===== config.mk =====
export PLATFORM = ihp-sg13g2
export DESIGN_NAME = data_mem_ctrl
export DESIGN_NICKNAME = d
export VERILOG_FILES = /design/src/rtl/data_mem_ctrl.sv
export SDC_FILE = /design/constraint.sdc
export NUM_CORES = 1
export LEC_CHECK = 0
export BUFFER_PORTS_ARGS = -buffer_cell sg13g2_buf_2
export CAP_MARGIN = 0
export CORE_MARGIN = 25
export CORE_UTILIZATION = 55
export CTS_CLUSTER_SIZE = 7
export DETAILED_ROUTE_END_ITERATION = 10
export PLACE_DENSITY_LB_ADDON = 0.25
export SLEW_MARGIN = 20
export SYNTH_ARGS = -nofsm -noshare
export SYNTH_HDL_FRONTEND = slang
export SYNTH_SLANG_ARGS = --single-unit
export TNS_END_PERCENT = 50

===== constraint.sdc =====
create_clock -name clk -period 2.5 [get_ports clk]
set_input_delay 0.625 -clock clk [delete_from_list [all_inputs] [get_ports clk]]
set_output_delay 0.625 -clock clk [all_outputs]
set_load 0.05 [all_outputs]

===== src/rtl/data_mem_ctrl.sv =====
// Load/store controller between a RISC-V style requester and a byte-lane data memory.
// Handles B/H/W sizing, lane steering, sign/zero extension and alignment/range faults.
module data_mem_ctrl #(
   parameter int unsigned MEM_BYTES = 65536
) (
   input  logic        clk,
   input  logic        reset,
   input  logic        req_valid,
   output logic        req_ready,
   input  logic        req_we,
   input  logic [2:0]  req_funct3,
   input  logic [31:0] req_addr,
   input  logic [31:0] req_wdata,
   output logic        rsp_valid,
   input  logic        rsp_ready,
   output logic [31:0] rsp_rdata,
   output logic        rsp_fault,
   output logic [31:0] mem_raddr,
   output logic [31:0] mem_waddr,
   output logic [31:0] mem_wdata,
   output logic [3:0]  mem_wr,
   input  logic [31:0] mem_rdata
);

   localparam logic [1:0] IDLE   = 2'd0;
   localparam logic [1:0] ACCESS = 2'd1;
   localparam logic [1:0] WAIT   = 2'd2;
   localparam logic [1:0] RESP   = 2'd3;

   localparam logic [2:0] F3_B  = 3'b000;
   localparam logic [2:0] F3_H  = 3'b001;
   localparam logic [2:0] F3_W  = 3'b010;
   localparam logic [2:0] F3_BU = 3'b100;
   localparam logic [2:0] F3_HU = 3'b101;

   localparam logic [32:0] MEM_LIMIT = 33'(MEM_BYTES);

   logic [1:0]  state;
   logic [1:0]  nextState;
   logic        accept;
   logic        reqFault;
   logic [31:0] laneData;

   logic        weReg;
   logic [2:0]  funct3Reg;
   logic [1:0]  offReg;

   logic [31:0] memAddr;
   logic [31:0] memWdata;
   logic [31:0] rspRdata;
   logic        rspFault;

   logic [3:0]  storeMask;
   logic [7:0]  loadByte;
   logic [15:0] loadHalf;
   logic [31:0] loadData;

   assign req_ready = (state == IDLE) && !reset;
   assign accept    = req_valid && req_ready;

   // NOTE: every variable driven in always_comb gets a default first so no path infers a latch.
   always_comb begin
      reqFault = 1'b0;
      case (req_funct3)
         F3_B:    reqFault = 1'b0;
         F3_BU:   reqFault = req_we;
         F3_H:    reqFault = req_addr[0];
         F3_HU:   reqFault = req_we | req_addr[0];
         F3_W:    reqFault = |req_addr[1:0];
         default: reqFault = 1'b1;
      endcase
      if ({1'b0, req_addr} >= MEM_LIMIT) begin
         reqFault = 1'b1;
      end
   end

   // Store data is replicated across lanes so the write mask alone selects the target bytes.
   always_comb begin
      laneData = req_wdata;
      case (req_funct3[1:0])
         2'b00:   laneData = {4{req_wdata[7:0]}};
         2'b01:   laneData = {2{req_wdata[15:0]}};
         default: laneData = req_wdata;
      endcase
   end

   always_comb begin
      storeMask = 4'b1111;
      case (funct3Reg[1:0])
         2'b00:   storeMask = 4'b0001 << offReg;
         2'b01:   storeMask = 4'b0011 << offReg;
         default: storeMask = 4'b1111;
      endcase
   end

   // Reset gates the enables combinationally so a store caught in ACCESS never reaches memory.
   assign mem_wr = (state == ACCESS && weReg && !reset) ? storeMask : 4'b0000;

   always_comb begin
      loadByte = mem_rdata[{offReg, 3'b000} +: 8];
      loadHalf = mem_rdata[{offReg[1], 4'b0000} +: 16];
      loadData = mem_rdata;
      case (funct3Reg)
         F3_B:    loadData = {{24{loadByte[7]}}, loadByte};
         F3_BU:   loadData = {24'd0, loadByte};
         F3_H:    loadData = {{16{loadHalf[15]}}, loadHalf};
         F3_HU:   loadData = {16'd0, loadHalf};
         default: loadData = mem_rdata;
      endcase
   end

   always_comb begin
      nextState = state;
      case (state)
         IDLE:    if (accept) nextState = reqFault ? RESP : ACCESS;
         ACCESS:  nextState = weReg ? RESP : WAIT;
         WAIT:    nextState = RESP;
         RESP:    if (rsp_ready) nextState = IDLE;
         default: nextState = IDLE;
      endcase
   end

   // NOTE: sequential state uses non-blocking assignments so every register samples pre-edge values.
   always_ff @(posedge clk) begin
      if (reset) begin
         state    <= IDLE;
         rspRdata <= 32'd0;
         rspFault <= 1'b0;
         memAddr  <= 32'd0;
         memWdata <= 32'd0;
      end else begin
         state <= nextState;
         case (state)
            IDLE: begin
               if (accept) begin
                  rspFault <= reqFault;
                  rspRdata <= 32'd0;
                  if (!reqFault) begin
                     memAddr <= {req_addr[31:2], 2'b00};
                     if (req_we) memWdata <= laneData;
                  end
               end
            end
            WAIT:    rspRdata <= loadData;
            default: ;
         endcase
      end
   end

   // NOTE: request fields carry no reset; they are only consumed after an acceptance loads them.
   always_ff @(posedge clk) begin
      if (accept) begin
         weReg     <= req_we;
         funct3Reg <= req_funct3;
         offReg    <= req_addr[1:0];
      end
   end

   assign rsp_valid = (state == RESP);
   assign rsp_rdata = rspRdata;
   assign rsp_fault = rspFault;
   assign mem_raddr = memAddr;
   assign mem_waddr = memAddr;
   assign mem_wdata = memWdata;

   writeOnlyInAccess: assert property (@(posedge clk) disable iff (reset)
      (mem_wr != 4'b0000) |-> (state == ACCESS && weReg));

   rspHeldUntilTaken: assert property (@(posedge clk) disable iff (reset)
      (rsp_valid && !rsp_ready) |=> (rsp_valid && $stable(rsp_rdata) && $stable(rsp_fault)));

endmodule


==> implementation parameters, run 1 <==
Parameter                              Value

Placement
  Placed wire-length estimate after detailed placement ... 22600 µm
  Placed cells ... 930
  Count of port buffers added during placement ... 234
  Placer's final routability congestion estimate ... 0.597

Synthesis
  Cell count after synthesis ... 623
  Cell area after synthesis ... 0.0103 mm²
  Post-Synthesis Mean Instance Area ... 16.5 µm²
  Prevailing post-synth register cell ... sg13g2_dfrbpq_1
  Sequential area share after synthesis ... 0.490
  Number of storage elements in the synthesis netlist ... 103
  Post-synthesis cell type count ... 34
  Ys Warns ... 1

Timing
  Number of failing setup endpoints in the final timing report ... 0
  Max-slew headroom ... 0.805
  Number of failing hold endpoints at the final stage ... 0
  Measured slew at the worst slew-check pin ... 0.490 ns
  Final-report max-slew violation count ... 0
  Highest attainable clock frequency ... 518 MHz
  Setup repair after global routing missed its margin ... false
  Final clock period utilization by the worst path ... 0.772
  Maximum clock skew at final layout ... 0.00416 ns
  Number of max-fanout violations in the final report ... 1
  Setup tns final ... 0 ns
  Post-layout minimum cycle time ... 1.93 ns

Die
  Core area ... 0.0180 mm²
  Initial Util ... 0.570
  Tap cell instance count ... 0
  Die Y ... 187 µm
  Row count ... 35
  Count of boundary I/O pins ... 239
  Die Span X ... 187 µm
  Area of the die ... 0.0349 mm²

Clock tree
  Total of hold buffers inserted after clock tree synthesis ... 0
  Number of buffers inserted during clock tree synthesis ... 17
  Number of levels in the clock H-tree ... 4
  Sink Count ... 103
  Insertion delay of the later-clocked pin in the worst-skew pair ... 0.34 ns
  Resized Gates After CTS ... 0
  Postcts setup bufs ... 0
  Register clock-pin slew on the reported worst setup and hold paths ... 0.04 ns
  TritonCTS clock tree ... built
  CTS Root Buffer Type ... sg13g2_buf_4
  Bufs on Longest Clock Path ... 2

Critical path
  Capturing instance or port of the critical path ... mem_wr[0]
  FF-to-FF Start ... state[1]
  Critical path required time ... 1.88 ns
  Type of the worst setup path ... input pin to primary output
  Data arrival, critical path ... 1.30 ns
  Slowest stage cell on the critical path ... sg13g2_buf_2
  Crit-path cells ... buf_2, nor2_1, nand3_1, a21oi_1, buf_2
  Dominant cell type by count on the critical path ... sg13g2_buf_2
  Type of element capturing the critical path ... primary output
  FF-to-FF path depth ... 8
  Register-to-register path setup slack ... 0.95 ns
  Setup crit start kind ... input pin
  CP Launch Point ... reset
  Worst flop-to-flop path endpoint ... mem_wdata[9]
  Maximum single-stage delay on the critical path ... 0.19 ns
  Critical path peak fanout ... 5

GRT
  Initial antenna violation count ... 0
  Vias in the first global route ... 5188
  Remaining Overflow, GRT ... 0
  Pin count of the biggest net entering global routing ... 17
  Wire length of the first global-routing pass ... 38500 µm
  GRT Resource Usage Total ... 0.100

Routing
  Total number of vias ... 5077
  Vias per Instance ... 5.31
  Antenna violation net count after detailed routing ... 0
  Number of detailed-routing iterations run before antenna repair ... 5
  WL Metal4 ... 738 µm
  Total routed wirelength ... 26600 µm
  Initial drt markers ... 393
  Wl on Metal2 ... 14200 µm
  Routed wirelength normalized by instance count ... 27.8 µm
  Metal3 routed WL ... 11600 µm
  DRC violation count after routing ... 0

Layout
  Net total in the final layout ... 1053
  Number of cells in the finished layout apart from fillers ... 956
  Most common cell after layout, fill and taps aside ... sg13g2_buf_2
  # diodes ... 0
  Highest-count cells in the layout ignoring fill and taps ... sg13g2_buf_2, sg13g2_dfrbpq_1, sg13g2_tiehi
  Layout overhead on the synthesized area ... 27.3%
  Multi-input combinational cell area ... 0.00424 mm²
  Fillers ... 858
  Sequential cell area ... 0.00505 mm²
  Fraction of layout instances using a drive strength above 1 ... 0.333

Run status
  Violations in the final reports ... max-fanout violations
  Run status ... finished with violations

Min path
  Start point of the worst hold path ... mem_raddr[23]
  Type of the tightest min-delay check ... flop to flop

Flow run
  Maximum capacitance violations ... 0

Pwr
  Peak supply drop ... 5.36 mV
  Power per standard cell area ... 308 mW/mm²
  Pleak ... 388 nW
==> stage by stage <==
stage	hold slack (ns)	power [W]	util	area, µm²	setup WS (ns)
2_1_floorplan	0.308	0.00292	-	11000	0.613
3_3_place_gp	0.272	0.00311	0.702	12700	0.458
3_5_place_dp	0.277	0.00313	0.702	12700	0.406
4_1_cts	0.290	0.00405	0.726	13100	0.568
5_1_grt	0.303	0.00418	0.726	13100	0.479
6_report	0.286	0.00404	0.726	13100	0.571
==> where the power goes <==
part | internal (W) | switching (W)
combinational | 0.000263 | 0.000469
clock | 0.000494 | 0.000420
sequential | 0.00235 | 0.0000406
==> worst max-delay path, delay by kind of cell <==
family / cells / cell delay [ns]
buffers and inverters: 2 / 0.28
AOI/OAI and AO/OA: 1 / 0.17
and+or+nand+nor: 2 / 0.23
==> worst min-delay path by stage <==
stage                    end  slack (ns)  depth (start not counted)
2_1_floorplan          weReg        0.31                          1
3_3_place_gp   mem_raddr[20]        0.27                          1
3_5_place_dp   mem_raddr[23]        0.28                          1
4_1_cts        mem_raddr[23]        0.29                          1
5_1_grt        mem_raddr[23]        0.30                          1
6_report       mem_raddr[23]        0.29                          1
==> cell families after synthesis <==
group / count (synthesis) / share of synthesized area
other: 2 / 0.00141
flip-flops: 103 / 0.490
AND/OR/NAND/NOR: 248 / 0.222
AO/OA/AOI/OAI: 148 / 0.150
buffers and inverters: 99 / 0.0956
multiplexers: 23 / 0.0406
==> cells in the mapped netlist (2+ instances only) <==
library cell     instances  area (µm²)
sg13g2_dfrbpq_1        103        5050
sg13g2_nand4_1           2        21.8
sg13g2_nor3_2           15         245
sg13g2_or4_1             2        29.0
sg13g2_nand2_1          87         631
sg13g2_nor2b_1          21         191
sg13g2_nor2_2           16         174
sg13g2_nor2_1           24         174
sg13g2_or2_1             2        18.1
sg13g2_mux2_1           23         417
sg13g2_a22oi_1           9        97.6
sg13g2_a21oi_1          59         535
sg13g2_nand2b_1         13         118
sg13g2_a21o_1           24         305
sg13g2_buf_2             9        81.6
sg13g2_nand3_1          10        90.7
sg13g2_buf_16            3         136
sg13g2_nor3_1            7        63.5
sg13g2_nor4_1            3        32.7
sg13g2_buf_1            61         443
sg13g2_and4_1            2        29.0
sg13g2_nand2_2          16         174
sg13g2_inv_1            12        65.3
sg13g2_buf_4             8         116
sg13g2_buf_8             6         142
sg13g2_a21oi_2          17         247
sg13g2_nand3b_1          8         102
sg13g2_and2_1           18         163
sg13g2_o21ai_1          38         345
==> sequential cells by signal, summed over array words and instances (netlist names) <==
| register | flops |
|---|---|
| offReg | 2 |
| weReg | 1 |
| mem_raddr | 30 |
| state | 2 |
| rsp_fault | 1 |
| mem_wdata | 32 |
| funct3Reg | 3 |
| rsp_rdata | 32 |
==> area by class of cell <==
cell class              instances  area share
clock buffers                  17      0.0299
clock inverters                 9     0.00374
tie cells                     107      0.0593
repair buffers                289       0.193
inverters                      12     0.00499
flip-flops and latches        103       0.385
multi-input cells             419       0.324
==> per-layer routing <==
metal | share of wire | up-vias | global-route usage
Metal1 | - | 2675 | -
Metal2 | 0.53 | 2263 | 0.257
Metal3 | 0.44 | 139 | 0.154
Metal4 | 0.028 | 0 | 0.00208
Metal5 | 0 | - | 0
(Power assumes the default switching activity.)
==> run 2: changes to the inputs <==
CORE_UTILIZATION = 46   (was 55)
clock period = 1.7 ns   (was 2.5 ns; I/O delays follow)
==> implementation parameters, run 2 (synthesis results as in run 1) <==
Parameter                              Value

Run status
  Run status ... finished with violations
  Violations in the final reports ... max-fanout violations

Critical path
  Largest delay contributor family on the critical path ... buffers and inverters
  Crit-path cells ... buf_1, nor2_1, o21ai_1, nor2b_1, buf_2
  Data arrival, critical path ... 1.10 ns
  Setup crit start kind ... flop
  Critical path required time ... 1.27 ns
  Number of buffers and inverters on the critical path ... 2
  Slowest stage cell on the critical path ... sg13g2_dfrbpq_1
  Type of element capturing the critical path ... primary output
  Maximum single-stage delay on the critical path ... 0.21 ns
  Capturing instance or port of the critical path ... mem_wr[1]
  Type of the worst setup path ... flop to primary output
  Critical path peak fanout ... 7
  Path length in cells of the critical path ... 5
  FF-to-FF path depth ... 7
  FF-to-FF Start ... offReg[1]
  CP Launch Point ... funct3Reg[0]
  Worst flop-to-flop path endpoint ... rsp_rdata[5]
  Register-to-register path setup slack ... 0.40 ns

Timing
  Number of max-fanout violations in the final report ... 1
  Setup tns final ... 0 ns
  Final clock period utilization by the worst path ... 0.897
  Number of failing hold endpoints at the final stage ... 0
  Number of failing setup endpoints in the final timing report ... 0
  Final-report max-slew violation count ... 0
  Measured slew at the worst slew-check pin ... 0.313 ns
  Post-layout minimum cycle time ... 1.52 ns
  Setup repair after global routing missed its margin ... false
  Highest attainable clock frequency ... 656 MHz
  Maximum clock skew at final layout ... 0.0113 ns
  Max-slew headroom ... 0.875

Clock tree
  Total of hold buffers inserted after clock tree synthesis ... 0
  CTS Root Buffer Type ... sg13g2_buf_8
  Number of levels in the clock H-tree ... 4
  Insertion delay of the later-clocked pin in the worst-skew pair ... 0.31 ns
  Number of buffers inserted during clock tree synthesis ... 17
  Register clock-pin slew on the reported worst setup and hold paths ... 0.03 ns
  Postcts setup bufs ... 0
  Resized Gates After CTS ... 0
  Bufs on Longest Clock Path ... 2
  Sink Count ... 103
  TritonCTS clock tree ... built

Pwr
  Total power ... 0.00674 W
  Power per standard cell area ... 497 mW/mm²
  Switching share of power ... 0.217
  Internal portion of total power ... 0.00528 W
  Peak supply drop ... 11.0 mV
  Power spent charging and discharging nets ... 0.00146 W
  Share of power burned in registers ... 0.523
  Clock share of power ... 0.319
  Combinational Power Share ... 0.158
  Pleak ... 598 nW

Layout
  Layout overhead on the synthesized area ... 31.9%
  Net total in the final layout ... 1061
  Highest-count cells in the layout ignoring fill and taps ... sg13g2_buf_2, sg13g2_dfrbpq_1, sg13g2_tiehi
  Most common cell after layout, fill and taps aside ... sg13g2_buf_2
  Fillers ... 1197
  # diodes ... 0
  Fraction of layout instances using a drive strength above 1 ... 0.339

GRT
  Remaining Overflow, GRT ... 0
  Wire length of the first global-routing pass ... 37000 µm
  Pin count of the biggest net entering global routing ... 17
  GRT Resource Usage Total ... 0.0850
  Vias in the first global route ... 5145
  Initial antenna violation count ... 0

Placement
  Count of port buffers added during placement ... 234
  Placer's final routability congestion estimate ... 0.581
  Placed wire-length estimate after detailed placement ... 22000 µm

Routing
  Number of detailed-routing iterations run before antenna repair ... 5
  Wl on Metal2 ... 14400 µm
  Vias per Instance ... 5.15
  Total number of vias ... 4963
  Metal3 routed WL ... 11200 µm
  WL Metal4 ... 486 µm
  Total routed wirelength ... 26000 µm
  Initial drt markers ... 252
  DRC violation count after routing ... 0
  Routed wirelength normalized by instance count ... 27.0 µm
  Antenna violation net count after detailed routing ... 0

Min path
  Type of the tightest min-delay check ... flop to flop

Die
  Area of the die ... 0.0398 mm²
  Initial Util ... 0.469
  Die Y ... 200 µm
  Core area ... 0.0219 mm²
  Count of boundary I/O pins ... 239
  Tap cell instance count ... 0
  Die Span X ... 200 µm
  Row count ... 39

Flow run
  Maximum capacitance violations ... 0
[run 2: changes by cell type in the layout (fill, tap and decap cells not counted)]
| cell | delta |
|---|---|
| sg13g2_buf_1 | -1 |
| sg13g2_buf_8 | -14 |
| sg13g2_buf_2 | +3 |
| sg13g2_buf_16 | +16 |
| sg13g2_buf_4 | +4 |
[run 2: how the worst min path moves through the flow]
stage / start / to / slack (ns) / cells after the start
global placement: mem_raddr[16] / mem_raddr[16] / 0.27 / 1
detailed placement: mem_raddr[27] / mem_raddr[27] / 0.28 / 1
global route: req_addr[4] / mem_raddr[4] / 0.27 / 3
CTS: req_addr[4] / mem_raddr[4] / 0.28 / 3
finish: mem_raddr[27] / mem_raddr[27] / 0.28 / 1
floorplan: weReg / weReg / 0.31 / 1
[run 2: per-layer routing]
metal	vias up	global-route usage	part of all wire
Metal5	-	0	0
Metal4	0	0	0.019
Metal3	76	0.129	0.43
Metal2	2186	0.221	0.55
Metal1	2701	-	-
[run 2: area by class of cell]
cell class / instances / area, µm² / area share
flip-flops and latches: 103 / 5050 / 0.372
inverters: 12 / 65.3 / 0.00481
multi-input cells: 419 / 4240 / 0.313
clock buffers: 17 / 749 / 0.0552
tie cells: 107 / 777 / 0.0572
clock inverters: 9 / 49.0 / 0.00361
repair buffers: 297 / 2640 / 0.195
[run 2: power by group through the flow]
stage | clock network, W | logic, W | registers (W)
after floorplan | 0 | 0.000627 | 0.00366
after global placement | 0 | 0.00105 | 0.00356
after detailed placement | 0 | 0.00105 | 0.00356
after CTS | 0.00219 | 0.00106 | 0.00353
after global routing | 0.00229 | 0.00116 | 0.00354
final | 0.00215 | 0.00107 | 0.00353
[run 2: stage by stage]
step / instance area [µm²] / instances / hold WS, ns / worst slack [ns] / util
2_1_floorplan: 11000 / 728 / 0.308 / 0.0131 / -
3_3_place_gp: 12800 / 938 / 0.274 / 0.0795 / 0.582
3_5_place_dp: 12800 / 938 / 0.277 / 0.0572 / 0.582
4_1_cts: 13600 / 964 / 0.280 / 0.144 / 0.619
5_1_grt: 13600 / 964 / 0.265 / 0.0789 / 0.619
6_report: 13600 / 964 / 0.281 / 0.176 / 0.619
[run 2: worst reg2reg max path: stages, from the launching register on]
cell,delay (ns)
sg13g2_dfrbpq_1,0.26
sg13g2_buf_1,0.18
sg13g2_buf_1,0.18
sg13g2_buf_1,0.12
sg13g2_nand3b_1,0.11
sg13g2_a21oi_1,0.16
sg13g2_o21ai_1,0.10
sg13g2_nor2b_1,0.08
==> run 3: changes to the inputs <==
CORE_ASPECT_RATIO = 1.2   (was unset)
clock period = 1.4 ns   (was 1.7 ns; I/O delays follow)
==> implementation parameters, run 3 (synthesis results as in run 1) <==
Parameter                              Value

Run status
  Run status ... finished with violations
  Violations in the final reports ... max-fanout violations

GRT
  Pin count of the biggest net entering global routing ... 17
  GRT Resource Usage Total ... 0.0881
  Vias in the first global route ... 5301
  Wire length of the first global-routing pass ... 38500 µm
  Initial antenna violation count ... 0
  Remaining Overflow, GRT ... 0

Pwr
  Peak supply drop ... 13.0 mV
  Power per standard cell area ... 588 mW/mm²
  Total power ... 0.00831 W
  Pleak ... 555 nW

Critical path
  Maximum single-stage delay on the critical path ... 0.23 ns
  Type of the worst setup path ... flop to primary output
  Largest delay contributor family on the critical path ... simple AND/OR/NAND/NOR gates
  Type of element capturing the critical path ... primary output
  Critical path peak fanout ... 7
  Data arrival, critical path ... 0.99 ns
  Crit-path cells ... nor2_1, o21ai_1, nor2b_2, buf_8
  Setup crit start kind ... flop
  Critical path required time ... 1.05 ns
  Register-to-register path setup slack ... 0.14 ns
  Slowest stage cell on the critical path ... sg13g2_dfrbpq_2
  Number of buffers and inverters on the critical path ... 1

Routing
  Number of detailed-routing iterations run before antenna repair ... 6
  DRC violation count after routing ... 0
  Initial drt markers ... 257
  Total number of vias ... 5018
  Total routed wirelength ... 26500 µm
  Vias per Instance ... 5.07
  Routed wirelength normalized by instance count ... 26.8 µm
  Antenna violation net count after detailed routing ... 0

Timing
  Post-layout minimum cycle time ... 1.34 ns
  Number of failing hold endpoints at the final stage ... 0
  Final clock period utilization by the worst path ... 0.958
  Final-report max-slew violation count ... 0
  Measured slew at the worst slew-check pin ... 0.302 ns
  Number of failing setup endpoints in the final timing report ... 0
  Number of max-fanout violations in the final report ... 1
  Highest attainable clock frequency ... 746 MHz
  Maximum clock skew at final layout ... 0.00305 ns
  Max-slew headroom ... 0.879

Die
  Die Span X ... 187 µm
  Count of boundary I/O pins ... 239
  Row count ... 42
  Core area ... 0.0216 mm²
  Tap cell instance count ... 0
  Die Y ... 214 µm
  Initial Util ... 0.477
  Area of the die ... 0.0399 mm²

Layout
  # diodes ... 0
  Final design instance area without fill ... 0.0141 mm²
  Layout overhead on the synthesized area ... 37.4%
  Fraction of layout instances using a drive strength above 1 ... 0.374
  Most common cell after layout, fill and taps aside ... sg13g2_buf_2
  Fillers ... 1131
  Net total in the final layout ... 1086
  Highest-count cells in the layout ignoring fill and taps ... sg13g2_buf_2, sg13g2_tiehi, sg13g2_dfrbpq_1

Clock tree
  Register clock-pin slew on the reported worst setup and hold paths ... 0.03 ns
  Number of levels in the clock H-tree ... 4
  Insertion delay of the later-clocked pin in the worst-skew pair ... 0.30 ns
  Number of buffers inserted during clock tree synthesis ... 17
  Bufs on Longest Clock Path ... 2
  Sink Count ... 103
  TritonCTS clock tree ... built
  CTS Root Buffer Type ... sg13g2_buf_8

Placement
  Placed wire-length estimate after detailed placement ... 22200 µm
  Instance area at placement ... 0.0132 mm²
  Count of port buffers added during placement ... 234
  Placer's final routability congestion estimate ... 0.586

Min path
  Type of the tightest min-delay check ... input pin to flop

Flow run
  Maximum capacitance violations ... 0
## run 3: metal layers
metal	routed length (µm)	global-route usage	share of wire	vias up
Metal5	0	0	0	-
Metal1	-	-	-	2750
Metal4	321	0	0.012	0
Metal3	11800	0.140	0.44	56
Metal2	14400	0.221	0.54	2212
## run 3: worst paths after layout
| kind | from | endpoint | depth (start not counted) |
|---|---|---|---|
| worst min register to register | mem_raddr[19] | mem_raddr[19] | 1 |
| worst min-delay path | req_addr[6] | mem_raddr[6] | 3 |
| worst max register to register | offReg[1] | rsp_rdata[12] | 8 |
| worst max-delay path | offReg[0] | mem_wr[1] | 4 |
## run 3: what timing repair did
item,4_1_cts,5_1_grt
pin swaps,0,1
setup endpoints to repair,4,4
resized for setup,16,9
hold buffers,0,0
setup buffers,1,3
## run 3: power by group
part	internal [W]	switching [W]	total (W)
logic	0.000557	0.000845	0.00140
registers	0.00421	0.0000839	0.00430
clock network	0.00173	0.000882	0.00261
total	0.00650	0.00181	0.00831
## run 3: per-stage QoR
stage	setup TNS [ns]	std cells	util	hold WS, ns	setup slack, ns
5_1_grt	-0.0354	989	0.656	0.205	-0.0331
3_3_place_gp	-6.19	959	0.611	0.273	-0.129
6_report	0	989	0.656	0.220	0.0587
2_1_floorplan	-6.46	728	-	0.308	-0.154
3_5_place_dp	-7.61	959	0.611	0.276	-0.163
4_1_cts	0	986	0.652	0.204	0.00135
## run 3: area by class of cell
type,count,area [µm²],area share
Sequential cell,103,5050,0.358
Multi-Input combinational cell,419,4310,0.305
Timing Repair Buffer,322,3130,0.221
Tie cell,107,777,0.0549
Clock buffer,17,749,0.0530
Inverter,12,67.1,0.00475
Clock inverter,9,49.0,0.00347
## run 3: worst register-to-register path: stages, from the launching register on
cell and delay [ns]:
sg13g2_dfrbpq_2 0.20, sg13g2_buf_1 0.10, sg13g2_buf_1 0.16, sg13g2_buf_1 0.18
sg13g2_nand2b_1 0.12, sg13g2_o21ai_1 0.06, sg13g2_a22oi_1 0.11, sg13g2_a21oi_1 0.11
sg13g2_a21o_1 0.12
